[src/rtl/rf_write_arbiter.sv]
// rf_write_arbiter: shares the register-file write port among the pipeline
// writeback (WB), the multi-cycle divider (DIV) and the debug loader (DBG).
// It also keeps a busy-bit scoreboard of registers that are waiting for
// divider results, and it raises a decode-stage stall on read hazards.
//
// Handshake: DIV and DBG use valid/ready. A transfer happens in any cycle
// where valid & ready is high. The producer holds valid, rd and data stable
// until that cycle. ready is combinational from valid, wb_we and last_grant.
// ready never depends on the other ready. WB has no handshake: a WB write is
// always served, and it blocks both readies.
module rf_write_arbiter #(
   parameter int DATA_W   = 32,
   parameter int ADDR_W   = 5,
   parameter int NUM_REGS = 32
) (
   input  logic                clk,
   input  logic                rst_n,
   input  logic                wb_we,
   input  logic [ADDR_W-1:0]   wb_rd,
   input  logic [DATA_W-1:0]   wb_data,
   input  logic                div_valid,
   input  logic [ADDR_W-1:0]   div_rd,
   input  logic [DATA_W-1:0]   div_data,
   output logic                div_ready,
   input  logic                dbg_valid,
   input  logic [ADDR_W-1:0]   dbg_rd,
   input  logic [DATA_W-1:0]   dbg_data,
   output logic                dbg_ready,
   input  logic                div_issue,
   input  logic [ADDR_W-1:0]   div_issue_rd,
   input  logic [ADDR_W-1:0]   rs1,
   input  logic [ADDR_W-1:0]   rs2,
   output logic                stall,
   output logic [NUM_REGS-1:0] busy_mask,
   output logic                rf_we,
   output logic [ADDR_W-1:0]   rf_waddr,
   output logic [DATA_W-1:0]   rf_wdata
);

   // Round-robin history: which of DIV/DBG completed the most recent handshake.
   localparam logic [0:0] GRANT_DIV = 1'b0;
   localparam logic [0:0] GRANT_DBG = 1'b1;

   logic [0:0]          last_grant;
   logic                div_hs;
   logic                dbg_hs;
   logic [NUM_REGS-1:0] busy_next;

   // Grant selection. WB blocks both requesters. On a tie, the requester
   // that was not granted last wins.
   assign div_ready = !wb_we && div_valid && (!dbg_valid || (last_grant == GRANT_DBG));
   assign dbg_ready = !wb_we && dbg_valid && (!div_valid || (last_grant == GRANT_DIV));
   assign div_hs    = div_valid && div_ready;
   assign dbg_hs    = dbg_valid && dbg_ready;

   // Read-hazard stall, taken from the registered scoreboard only.
   // x0 is never a hazard.
   assign stall = ((rs1 != '0) && busy_mask[rs1]) || ((rs2 != '0) && busy_mask[rs2]);

   // Round-robin history advances only on a DIV or DBG handshake.
   always_ff @(posedge clk or negedge rst_n) begin
      if (!rst_n) begin
         last_grant <= GRANT_DBG;
      end else if (div_hs) begin
         last_grant <= GRANT_DIV;
      end else if (dbg_hs) begin
         last_grant <= GRANT_DBG;
      end
   end

   // Write-port latch. A write to x0 still consumes the grant but leaves the
   // port idle. While the port is idle, addr/data keep their last values.
   always_ff @(posedge clk or negedge rst_n) begin
      if (!rst_n) begin
         rf_we    <= 1'b0;
         rf_waddr <= '0;
         rf_wdata <= '0;
      end else if (wb_we) begin
         rf_we <= (wb_rd != '0);
         if (wb_rd != '0) begin
            rf_waddr <= wb_rd;
            rf_wdata <= wb_data;
         end
      end else if (div_hs) begin
         rf_we <= (div_rd != '0);
         if (div_rd != '0) begin
            rf_waddr <= div_rd;
            rf_wdata <= div_data;
         end
      end else if (dbg_hs) begin
         rf_we <= (dbg_rd != '0);
         if (dbg_rd != '0) begin
            rf_waddr <= dbg_rd;
            rf_wdata <= dbg_data;
         end
      end else begin
         rf_we <= 1'b0;
      end
   end

   // Scoreboard next state. The completion clear is applied first, so a new
   // issue to the same register overrides it. Bit 0 is never set.
   always_comb begin
      busy_next = busy_mask;
      if (div_hs) begin
         busy_next[div_rd] = 1'b0;
      end
      if (div_issue && (div_issue_rd != '0)) begin
         busy_next[div_issue_rd] = 1'b1;
      end
      busy_next[0] = 1'b0;
   end

   // Scoreboard register.
   always_ff @(posedge clk or negedge rst_n) begin
      if (!rst_n) begin
         busy_mask <= '0;
      end else begin
         busy_mask <= busy_next;
      end
   end

endmodule
[config.mk]
export PLATFORM = ihp-sg13g2
export DESIGN_NAME = rf_write_arbiter
export DESIGN_NICKNAME = d
export VERILOG_FILES = /design/src/rtl/rf_write_arbiter.sv
export SDC_FILE = /design/constraint.sdc
export NUM_CORES = 1
export LEC_CHECK = 0
export BUFFER_PORTS_ARGS = -buffer_cell sg13g2_buf_4
export CAP_MARGIN = 20
export CORE_MARGIN = 18
export CORE_UTILIZATION = 50
export CTS_CLUSTER_DIAMETER = 30
export DETAILED_ROUTE_END_ITERATION = 8
export GPL_TIMING_DRIVEN = 0
export PLACE_DENSITY = 0.9
export SLEW_MARGIN = 20
export SYNTH_ARGS = -nofsm -noshare
export SYNTH_HDL_FRONTEND = slang
export SYNTH_SLANG_ARGS = --single-unit
[constraint.sdc]
create_clock -name clk -period 1.15 [get_ports clk]
set_input_delay 0.1725 -clock clk [delete_from_list [all_inputs] [get_ports clk]]
set_output_delay 0.1725 -clock clk [all_outputs]
set_load 0.05 [all_outputs]
==> results of run 1 <==
## cell usage in the layout (no fill, tap or decap), types with 23 or more instances in the layout
| master | n |
|---|---|
| buf_1 | 48 |
| dfrbpq_1 | 57 |
| buf_8 | 32 |
| o21ai_1 | 83 |
| a221oi_1 | 23 |
| mux2_1 | 23 |
| nand2b_1 | 26 |
| inv_1 | 31 |
| buf_4 | 200 |
## cells in the mapped netlist, types with 9 or more instances
| master | count | area (um^2) |
|---|---|---|
| a21oi_1 | 21 | 191 |
| buf_2 | 13 | 118 |
| nand2b_1 | 28 | 254 |
| a221oi_1 | 23 | 334 |
| buf_1 | 11 | 79.8 |
| mux2_1 | 23 | 417 |
| nand2_1 | 14 | 102 |
| mux4_1 | 12 | 457 |
| nor2b_1 | 14 | 127 |
| buf_4 | 9 | 131 |
| inv_1 | 21 | 114 |
| and2_1 | 21 | 191 |
| nor2_1 | 25 | 181 |
| o21ai_1 | 83 | 753 |
| dfrbpq_1 | 70 | 3430 |
| a21oi_2 | 19 | 276 |
## cell families (layout without fill, tap and decap cells)
| group | Yosys count | in the layout | synth area share (%) |
|---|---|---|---|
| AOI/OAI and AO/OA | 148 | 148 | 20.3 |
| and+or+nand+nor | 134 | 134 | 15.4 |
| DFF | 70 | 70 | 44.3 |
| buffers and inverters | 62 | 343 | 8.64 |
| muxes | 35 | 35 | 11.3 |
| other | 1 | 1 | 0.0937 |
## per-stage QoR
step                cells  TNS, ns  total power [mW]
finish                731    -6.64              8.84
global route          731   -11.82              9.11
CTS                   715    -1.18              8.61
detailed placement    676   -19.68              6.65
global placement      640  -0.0951              6.53
floorplan             450  -0.0812              5.51
## worst paths after layout
path / end / start / slack [ns]
setup / recovery: stall / busy_mask[14] / -0.37
hold / removal: busy_mask[4] / div_issue / 0.08
setup reg to reg: rf_wdata[28] / last_grant / -0.17
hold reg to reg: busy_mask[20] / busy_mask[20] / 0.32
max in group asynchronous: rf_waddr[3] / rst_n / 0.34
min in group asynchronous: busy_mask[6] / rst_n / 0.17
## routing by layer
metal / wire [um] / part of all wire [%]
Metal2: 13500 / 47
Metal4: 2810 / 9.8
Metal3: 12100 / 42
Metal5: 124 / 0.43
## state kept, by name (all words and copies together) (netlist names)
name and flops:
busy_mask 31, last_grant 1, rf_waddr 5, rf_wdata 32
rf_we 1
## cell type report
cell class / instances / area (um^2)
buffer: 39 / 640
inverter: 22 / 149
tie: 1 / 7.26
timing repair buffer: 250 / 3760
clock buffer: 22 / 428
multi-input combinational: 317 / 3690
clock inverter: 10 / 54.4
fill: 457 / 2790
sequential: 70 / 3450
## power by group
part | switching (mW) | internal [mW] | total, mW
clock network | 0.766 | 1.12 | 1.89
registers | 0.298 | 3.83 | 4.13
logic | 1.55 | 1.27 | 2.82
total | 2.62 | 6.23 | 8.84
## timing repair
| action | 4_1_cts | 5_1_grt |
|---|---|---|
| resized for setup | 54 | 39 |
| pin swaps | 5 | 23 |
| endpoints found under the hold margin | 0 | 0 |
| setup buffers | 7 | 18 |
| endpoints found under the setup margin | 61 | 62 |
## worst register-to-register path, stage delays in order (launching register included)
cell      delay [ns]
dfrbpq_2        0.19
buf_1           0.07
and2_1          0.09
nor4_2          0.16
a221oi_1        0.14
buf_4           0.14
buf_16          0.09
buf_16          0.08
buf_16          0.08
buf_16          0.08
a21oi_2         0.08
==> impl_metrics.tcl, run 1 <==
set metrics [dict create \
    status "complete, but fails checks" \
    failed_checks "fanout limit, setup timing" \
    cts_buffers 17 \
    synth_nets 582 \
    final_cell_area_um2 12200 \
    skew_ns 0.00738 \
    irDropWorstVdd_mv 11.1 \
    start_kind "flop" \
    use_metal2_pct 33.7 \
    slew_violations 0 \
    cp_max_fo 2 \
    crit_cells 6 \
    finalNetCount 850 \
    clock_path_buffers 2 \
    critPathArrivalTime_ns 1.35 \
    rsz0062_at_grt "true" \
    max_freq_ghz 0.656 \
    grt_usage_pct 13.4 \
    finalWorstSetupSlack_ns -0.373 \
    placedInstanceArea_um2 10800 \
    cts_tree "built" \
    critPathBufInv 1 \
    yosysWarnings 1 \
    syn_area_per_cell_um2 17.2 \
    cp_slowest_stage_delay_ns 0.21 \
    finalHoldViolations 0 \
    via_per_inst 7.01 \
    dr.pass1.iters 5 \
    pre_cts_slack_ns -0.633 \
    relSlewSlack_pct 88.9 \
    n_antenna_cell 0 \
    grt-busiest-layer "Metal2" \
    ios 205 \
    post-dp-hpwl_um 19600 \
    min_path_type "input pin to flop" \
    ys_ff_latch 70 \
    clk_pin_slew_worst_paths_ns 0.03 \
    drc 0 \
    cts_hold_buffers 0 \
    die_area_um2 25700 \
    crit_type "flop to primary output" \
    route.vias.total 5124 \
    drive_gt1_share_pct 42.0 \
    critPathRequiredTime_ns 0.98 \
    path_cells "mux4_1, mux2_1, a22oi_1, a221oi_1, or4_1, buf_8" \
    overflow 0 \
    syn2layout_area_growth_pct 57.3 \
    clk-insertion-delay-late_ns 0.34 \
    drv_fanout 1 \
    cts_sinks 70 \
    grt_antenna_before_repair 0 \
    post-route-min-period_ns 1.52 \
    netlist_instances 450 \
    gp_congestion 0.619 \
    die_h_um 160 \
    use_metal4_pct 1.34 \
    start_util_pct 51.7 \
    grt_pass1_wl_um 38100 \
    core_area_um2 15000 \
    synth_ff_type "dfrbpq_1" \
    drt_iter0_markers 642 \
    wl_um 28500 \
    path_delay_family "multiplexers" \
    pwr_density_cell_nw_per_um2 726 \
    drv_cap 0 \
    nWellTaps 0 \
    htreeDepth 4 \
    ys_types 30 \
    finalCritPeriodShare_pct 132 \
    grt_pass1_vias 4778 \
    synthesis.area_um2 7750 \
    port_buffers 190 \
    die_x_um 160 \
    cts-root-buf "buf_4" \
    ys_seq_area_share_pct 44.3 \
    use_metal3_pct 20.3 \
    hold_depth 3 \
    leakage_nw 332 \
    setup_viol 67 \
    wire_per_inst_um 39.0 \
    grt_max_degree 17 \
    slowest_stage "mux4_1" \
    antenna_left 0 \
    fin_util_pct 81.4 \
    rr_worst_depth 10 \
    num_rows 32 \
    hold_ws_ns 0.0808 \
    cp-end-kind "primary output" \
    worstMarginPinSlew_ns 0.279 \
]
(Power assumes the default switching activity.)
==> inputs of run 2 (changes only) <==
--- a/config.mk
+++ b/config.mk
@@ -7,12 +7,15 @@
 export LEC_CHECK = 0
 export BUFFER_PORTS_ARGS = -buffer_cell sg13g2_buf_4
 export CAP_MARGIN = 20
+export CELL_PAD_IN_SITES_DETAIL_PLACEMENT = 1
+export CELL_PAD_IN_SITES_GLOBAL_PLACEMENT = 1
 export CORE_MARGIN = 18
-export CORE_UTILIZATION = 50
+export CORE_UTILIZATION = 38
 export CTS_CLUSTER_DIAMETER = 30
 export DETAILED_ROUTE_END_ITERATION = 8
 export GPL_TIMING_DRIVEN = 0
-export PLACE_DENSITY = 0.9
+export PLACE_DENSITY = 0.89
+export REMOVE_ABC_BUFFERS = 1
 export SLEW_MARGIN = 20
 export SYNTH_ARGS = -nofsm -noshare
 export SYNTH_HDL_FRONTEND = slang
==> run 2 against run 1 <==
Against the previous run: the flow still finishes with violations (fanout limit, setup timing); global-route usage down 1.1 points; wire length rose by 13%; maximum frequency up 0.65%; worst setup slack gained 0.0099 ns; register-to-register slack lost 0.04 ns; cell area grew 1.7%.
==> impl_metrics.tcl, run 2 (synthesis gave the netlist of run 1 again) <==
set metrics [dict create \
    syn2layout_area_growth_pct 60.1 \
    reg.largest.list "rf_wdata x32, busy_mask x31, rf_waddr x5" \
    reg2reg_from "last_grant" \
    max_freq_ghz 0.661 \
    cts_buffers 17 \
    critPathRequiredTime_ns 0.98 \
    grt_max_degree 17 \
    rr_worst_depth 10 \
    post-dp-hpwl_um 21100 \
    start_util_pct 39.0 \
    antenna_left 0 \
    num_rows 37 \
    timing.setup.tns_ns -7.36 \
    ios 205 \
    finalCritPeriodShare_pct 132 \
    drv_cap 0 \
    irDropWorstVdd_mv 8.74 \
    pwr_density_cell_nw_per_um2 813 \
    critPathLaunch "busy_mask[14]" \
    dr.pass1.iters 4 \
    n_antenna_cell 0 \
    drt_iter0_markers 490 \
    leakage_nw 527 \
    largest_reg_flops 32 \
    status "complete, but fails checks" \
    cp-end-kind "primary output" \
    drive_gt1_share_pct 43.6 \
    via_per_inst 7.07 \
    grt_pass1_wl_um 42100 \
    hold_depth 3 \
    grt_pass1_vias 4970 \
    core_area_um2 19900 \
    min_path_type "input pin to flop" \
    crit_type "flop to primary output" \
    cp_max_fo 2 \
    final_cell_mix "buf_4, o21ai_1, dfrbpq_1" \
    port_buffers 203 \
    setup_viol 72 \
    htreeDepth 4 \
    clk_pin_slew_worst_paths_ns 0.03 \
    cts_tree "built" \
    wire_per_inst_um 44.8 \
    die_x_um 179 \
    finalNetCount 844 \
    cts-root-buf "buf_8" \
    wl_um 32200 \
    slew_violations 0 \
    finalWorstSetupSlack_ns -0.363 \
    critPathArrivalTime_ns 1.34 \
    nFillCells 1203 \
    start_kind "flop" \
    hp-start "div_issue_rd[4]" \
    cts_hold_buffers 0 \
    nWellTaps 0 \
    top_register "rf_wdata" \
    grt_usage_pct 12.3 \
    grt_antenna_before_repair 0 \
    drv_fanout 1 \
    route.vias.total 5093 \
    cts_sinks 70 \
    worstMarginPinSlew_ns 0.337 \
    layout_commonest_cell "buf_4" \
    post-route-min-period_ns 1.51 \
    skew_ns 0.00504 \
    failed_checks "fanout limit, setup timing" \
    die_area_um2 32000 \
    finalHoldViolations 0 \
    overflow 0 \
    stdcell_count 720 \
    die_h_um 179 \
    relSlewSlack_pct 86.6 \
    clk-insertion-delay-late_ns 0.30 \
    rsz0062_at_grt "true" \
    placed_cells 663 \
    drc 0 \
    clock_path_buffers 2 \
    gp_congestion 0.621 \
]
## run 2: cell count changes in the layout (fill, tap and decap cells not counted), moves of 2 or more
cell,change
dfrbpq_2,-5
nor2_2,+17
buf_4,+6
nor2_1,-17
nand2b_2,-2
buf_16,+13
buf_2,-5
buf_8,-17
nand2b_1,+2
buf_1,-8
dfrbpq_1,+5
## run 2: layer usage
metal   GRT usage, %  routed length, um
Metal2          30.9              16200
Metal3          18.9              13900
Metal4         0.681               2150
Metal5             0                 33
## run 2: cell type report
class / count / area, um^2 / area share, %
repair buffers: 283 / 4250 / 34.3
multi-input cells: 317 / 3740 / 30.2
flip-flops and latches: 70 / 3440 / 27.8
clock buffers: 17 / 749 / 6.04
inverters: 22 / 149 / 1.20
clock inverters: 10 / 54.4 / 0.439
tie cells: 1 / 7.26 / 0.0585
## run 2: critical path: stages, from the launching register on
cell and delay [ns]:
dfrbpq_2 0.19, mux4_1 0.22, mux2_1 0.14, a22oi_1 0.10, a221oi_1 0.10, or4_1 0.19, buf_8 0.10
## run 2: path summary, 6_finish.rpt
| check | slack, ns | end |
|---|---|---|
| max | -0.36 | stall |
| min | 0.11 | busy_mask[22] |
| max reg2reg | -0.21 | rf_wdata[6] |
| min reg2reg | 0.31 | rf_wdata[24] |
| max in group asynchronous | 0.04 | rf_wdata[11] |
| min in group asynchronous | 0.44 | rf_we |
## run 2: through the flow
step / util (%) / worst slack [ns] / power [mW] / instance area [um^2] / hold slack [ns]
2_1_floorplan: - / -2.77 / 5.42 / 7210 / 0.254
3_3_place_gp: 51.1 / -4.24 / 6.54 / 10200 / 0.298
3_5_place_dp: 52.9 / -1.19 / 6.63 / 10500 / 0.302
4_1_cts: 60.9 / -0.372 / 9.84 / 12100 / 0.0921
5_1_grt: 62.4 / -0.428 / 10.4 / 12400 / 0.0962
6_report: 62.4 / -0.363 / 10.1 / 12400 / 0.111
## run 2: power breakdown
| group | switching [mW] | internal, mW | total [mW] |
|---|---|---|---|
| clock | 0.958 | 2.11 | 3.06 |
| combinational | 1.61 | 1.26 | 2.88 |
| sequential | 0.313 | 3.83 | 4.14 |
## run 2: repair_timing
action,CTS,global route
resized for setup,95,34
endpoints found under the hold margin,0,0
setup buffers,25,14
pin swaps,14,21
endpoints found under the setup margin,72,71
==> inputs of run 3 (changes only) <==
--- a/config.mk
+++ b/config.mk
@@ -15,7 +15,6 @@
 export DETAILED_ROUTE_END_ITERATION = 8
 export GPL_TIMING_DRIVEN = 0
 export PLACE_DENSITY = 0.89
-export REMOVE_ABC_BUFFERS = 1
 export SLEW_MARGIN = 20
 export SYNTH_ARGS = -nofsm -noshare
 export SYNTH_HDL_FRONTEND = slang
==> run 3 against run 2 <==
Against the previous run: sequential share of layout area is 0.79 points lower; flip-flop and latch count stayed put; combinational power hardly changed; critical path type is now input pin to primary output; critical path depth is 2 higher; the flow still finishes with violations (fanout limit, setup timing); worst hold slack better by 0.012 ns; die area stayed put; critical endpoint unchanged; first-iteration DRC count is 18% lower; maximum frequency is 0.74% higher.
==> impl_metrics.tcl, run 3 (synthesis gave the netlist of run 1 again) <==
set metrics [dict create \
    cts-root-buf "buf_8" \
    drc 0 \
    crit_cells 8 \
    critPathArrivalTime_ns 1.33 \
    wl_um 31300 \
    r2r-end "rf_wdata[13]" \
    status "complete, but fails checks" \
    finalCritPeriodShare_pct 131 \
    pwr_density_cell_nw_per_um2 794 \
    syn2layout_area_growth_pct 65.2 \
    rr_worst_depth 10 \
    htreeDepth 4 \
    cts_hold_buffers 0 \
    reg.largest.list "rf_wdata x32, busy_mask x31, rf_waddr x5" \
    placed_cells 676 \
    grt_usage_pct 12.2 \
    port_buffers 190 \
    route.vias.total 5038 \
    layout_commonest_cell "buf_4" \
    clk-insertion-delay-late_ns 0.30 \
    max_freq_ghz 0.666 \
    rsz0062_at_grt "true" \
    finalNetCount 861 \
    leakage_nw 503 \
    start_util_pct 39.0 \
    worstMarginPinSlew_ns 0.318 \
    grt_antenna_before_repair 0 \
    grt_max_degree 17 \
    critPathLaunch "rs2[2]" \
    ios 205 \
    min_path_type "input pin to flop" \
    via_per_inst 6.79 \
    largest_reg_flops 32 \
    placedInstanceArea_um2 10800 \
    use_metal4_pct 0.411 \
    drt_iter0_markers 402 \
    num_rows 37 \
    use_metal3_pct 17.8 \
    final_cell_area_um2 12800 \
    critPathRequiredTime_ns 0.98 \
    clock_path_buffers 2 \
    nWellTaps 0 \
    overflow 0 \
    rrSetupSlack_ns -0.20 \
    cp_max_fo 8 \
    failed_checks "fanout limit, setup timing" \
    cp-end-kind "primary output" \
    drive_gt1_share_pct 42.3 \
    final_cell_mix "buf_4, o21ai_1, buf_1, dfrbpq_1, buf_16" \
    timing.setup.tns_ns -9.49 \
    die_h_um 179 \
    relSlewSlack_pct 87.3 \
    cp_slowest_stage_delay_ns 0.21 \
    top_register "rf_wdata" \
    post-route-min-period_ns 1.50 \
    path_delay_family "buffers and inverters" \
    start_kind "input pin" \
    die_x_um 179 \
    gp_congestion 0.604 \
    cts_sinks 70 \
    grt_pass1_wl_um 42300 \
    grt_pass1_vias 5037 \
    skew_ns 0.0185 \
    slowest_stage "buf_1" \
    hold_depth 3 \
    cts_tree "built" \
    critPathMostFrequentCell "buf_4" \
    drv_fanout 1 \
    setup_viol 64 \
    post-dp-hpwl_um 21500 \
    irDropWorstVdd_mv 9.22 \
    use_metal2_pct 32.4 \
    reg2reg_from "last_grant" \
    critPathBufInv 4 \
    clk_pin_slew_worst_paths_ns 0.03 \
    crit_path_end "stall" \
    crit_type "input pin to primary output" \
    die_area_um2 32000 \
    dr.pass1.iters 4 \
    wire_per_inst_um 42.2 \
    finalWorstSetupSlack_ns -0.352 \
    drv_cap 0 \
    path_cells "buf_4, buf_4, buf_1, mux2_1, a221oi_1, nor4_1, or4_1, buf_8" \
    finalHoldViolations 0 \
    slew_violations 0 \
    cts_buffers 17 \
    antenna_left 0 \
    stdcell_count 742 \
    core_area_um2 19900 \
    n_antenna_cell 0 \
    grt-busiest-layer "Metal2" \
]
## run 3: cell count changes in the layout (fill, tap and decap cells not counted), moves of 7 or more
cell    previous run  this run
buf_4            206       195
nor2_1             5        15
buf_16            28        35
nor2_2            20        10
buf_1             40        57
## run 3: cell type report
cell class | instances | area [um^2]
flip-flops and latches | 70 | 3450
tie cells | 1 | 7.26
multi-input cells | 317 | 3710
clock buffers | 22 | 786
clock inverters | 10 | 54.4
fillers | 1217 | 7080
inverters | 22 | 149
repair buffers | 262 | 3990
plain buffers | 38 | 650
## run 3: per-layer routing
| layer | routed length, um | part of all wire (%) |
|---|---|---|
| Metal4 | 1850 | 5.9 |
| Metal2 | 16700 | 53 |
| Metal3 | 12700 | 40 |
| Metal5 | 66 | 0.21 |
## run 3: worst min-delay path, stage by stage
cell	delay, ns
buf_4	0.07
nand3_1	0.08
o21ai_1	0.06
## run 3: power breakdown
group / internal [mW] / total, mW / switching, mW
combinational: 1.31 / 2.90 / 1.59
clock: 2.16 / 3.10 / 0.947
sequential: 3.84 / 4.15 / 0.316
total: 7.30 / 10.2 / 2.85
## run 3: how the worst min path moves through the flow
stage	start	to	slack [ns]
after global routing	div_issue	busy_mask[28]	0.09
after global placement	rf_wdata[10]	rf_wdata[10]	0.30
final	div_issue	busy_mask[5]	0.12
after floorplan	rst_n	busy_mask[10]	0.27
after detailed placement	busy_mask[29]	busy_mask[29]	0.31
after CTS	div_issue_rd[4]	busy_mask[30]	0.07
## run 3: through the flow
| stage | hold WS [ns] | util, % | power (mW) | worst slack, ns |
|---|---|---|---|---|
| final | 0.123 | 64.4 | 10.2 | -0.352 |
| after CTS | 0.0737 | 62.8 | 10.0 | -0.366 |
| after global routing | 0.0889 | 64.4 | 10.5 | -0.452 |
| after floorplan | 0.270 | - | 5.51 | -0.0812 |
| after global placement | 0.299 | 53.0 | 6.55 | -0.104 |
| after detailed placement | 0.311 | 54.3 | 6.70 | -0.617 |
## run 3: timing repair
action | in CTS | in global routing
setup buffers | 25 | 19
pin swaps | 6 | 24
gates resized for setup | 73 | 47
setup endpoints to repair | 63 | 50
gates cloned | 0 | 0
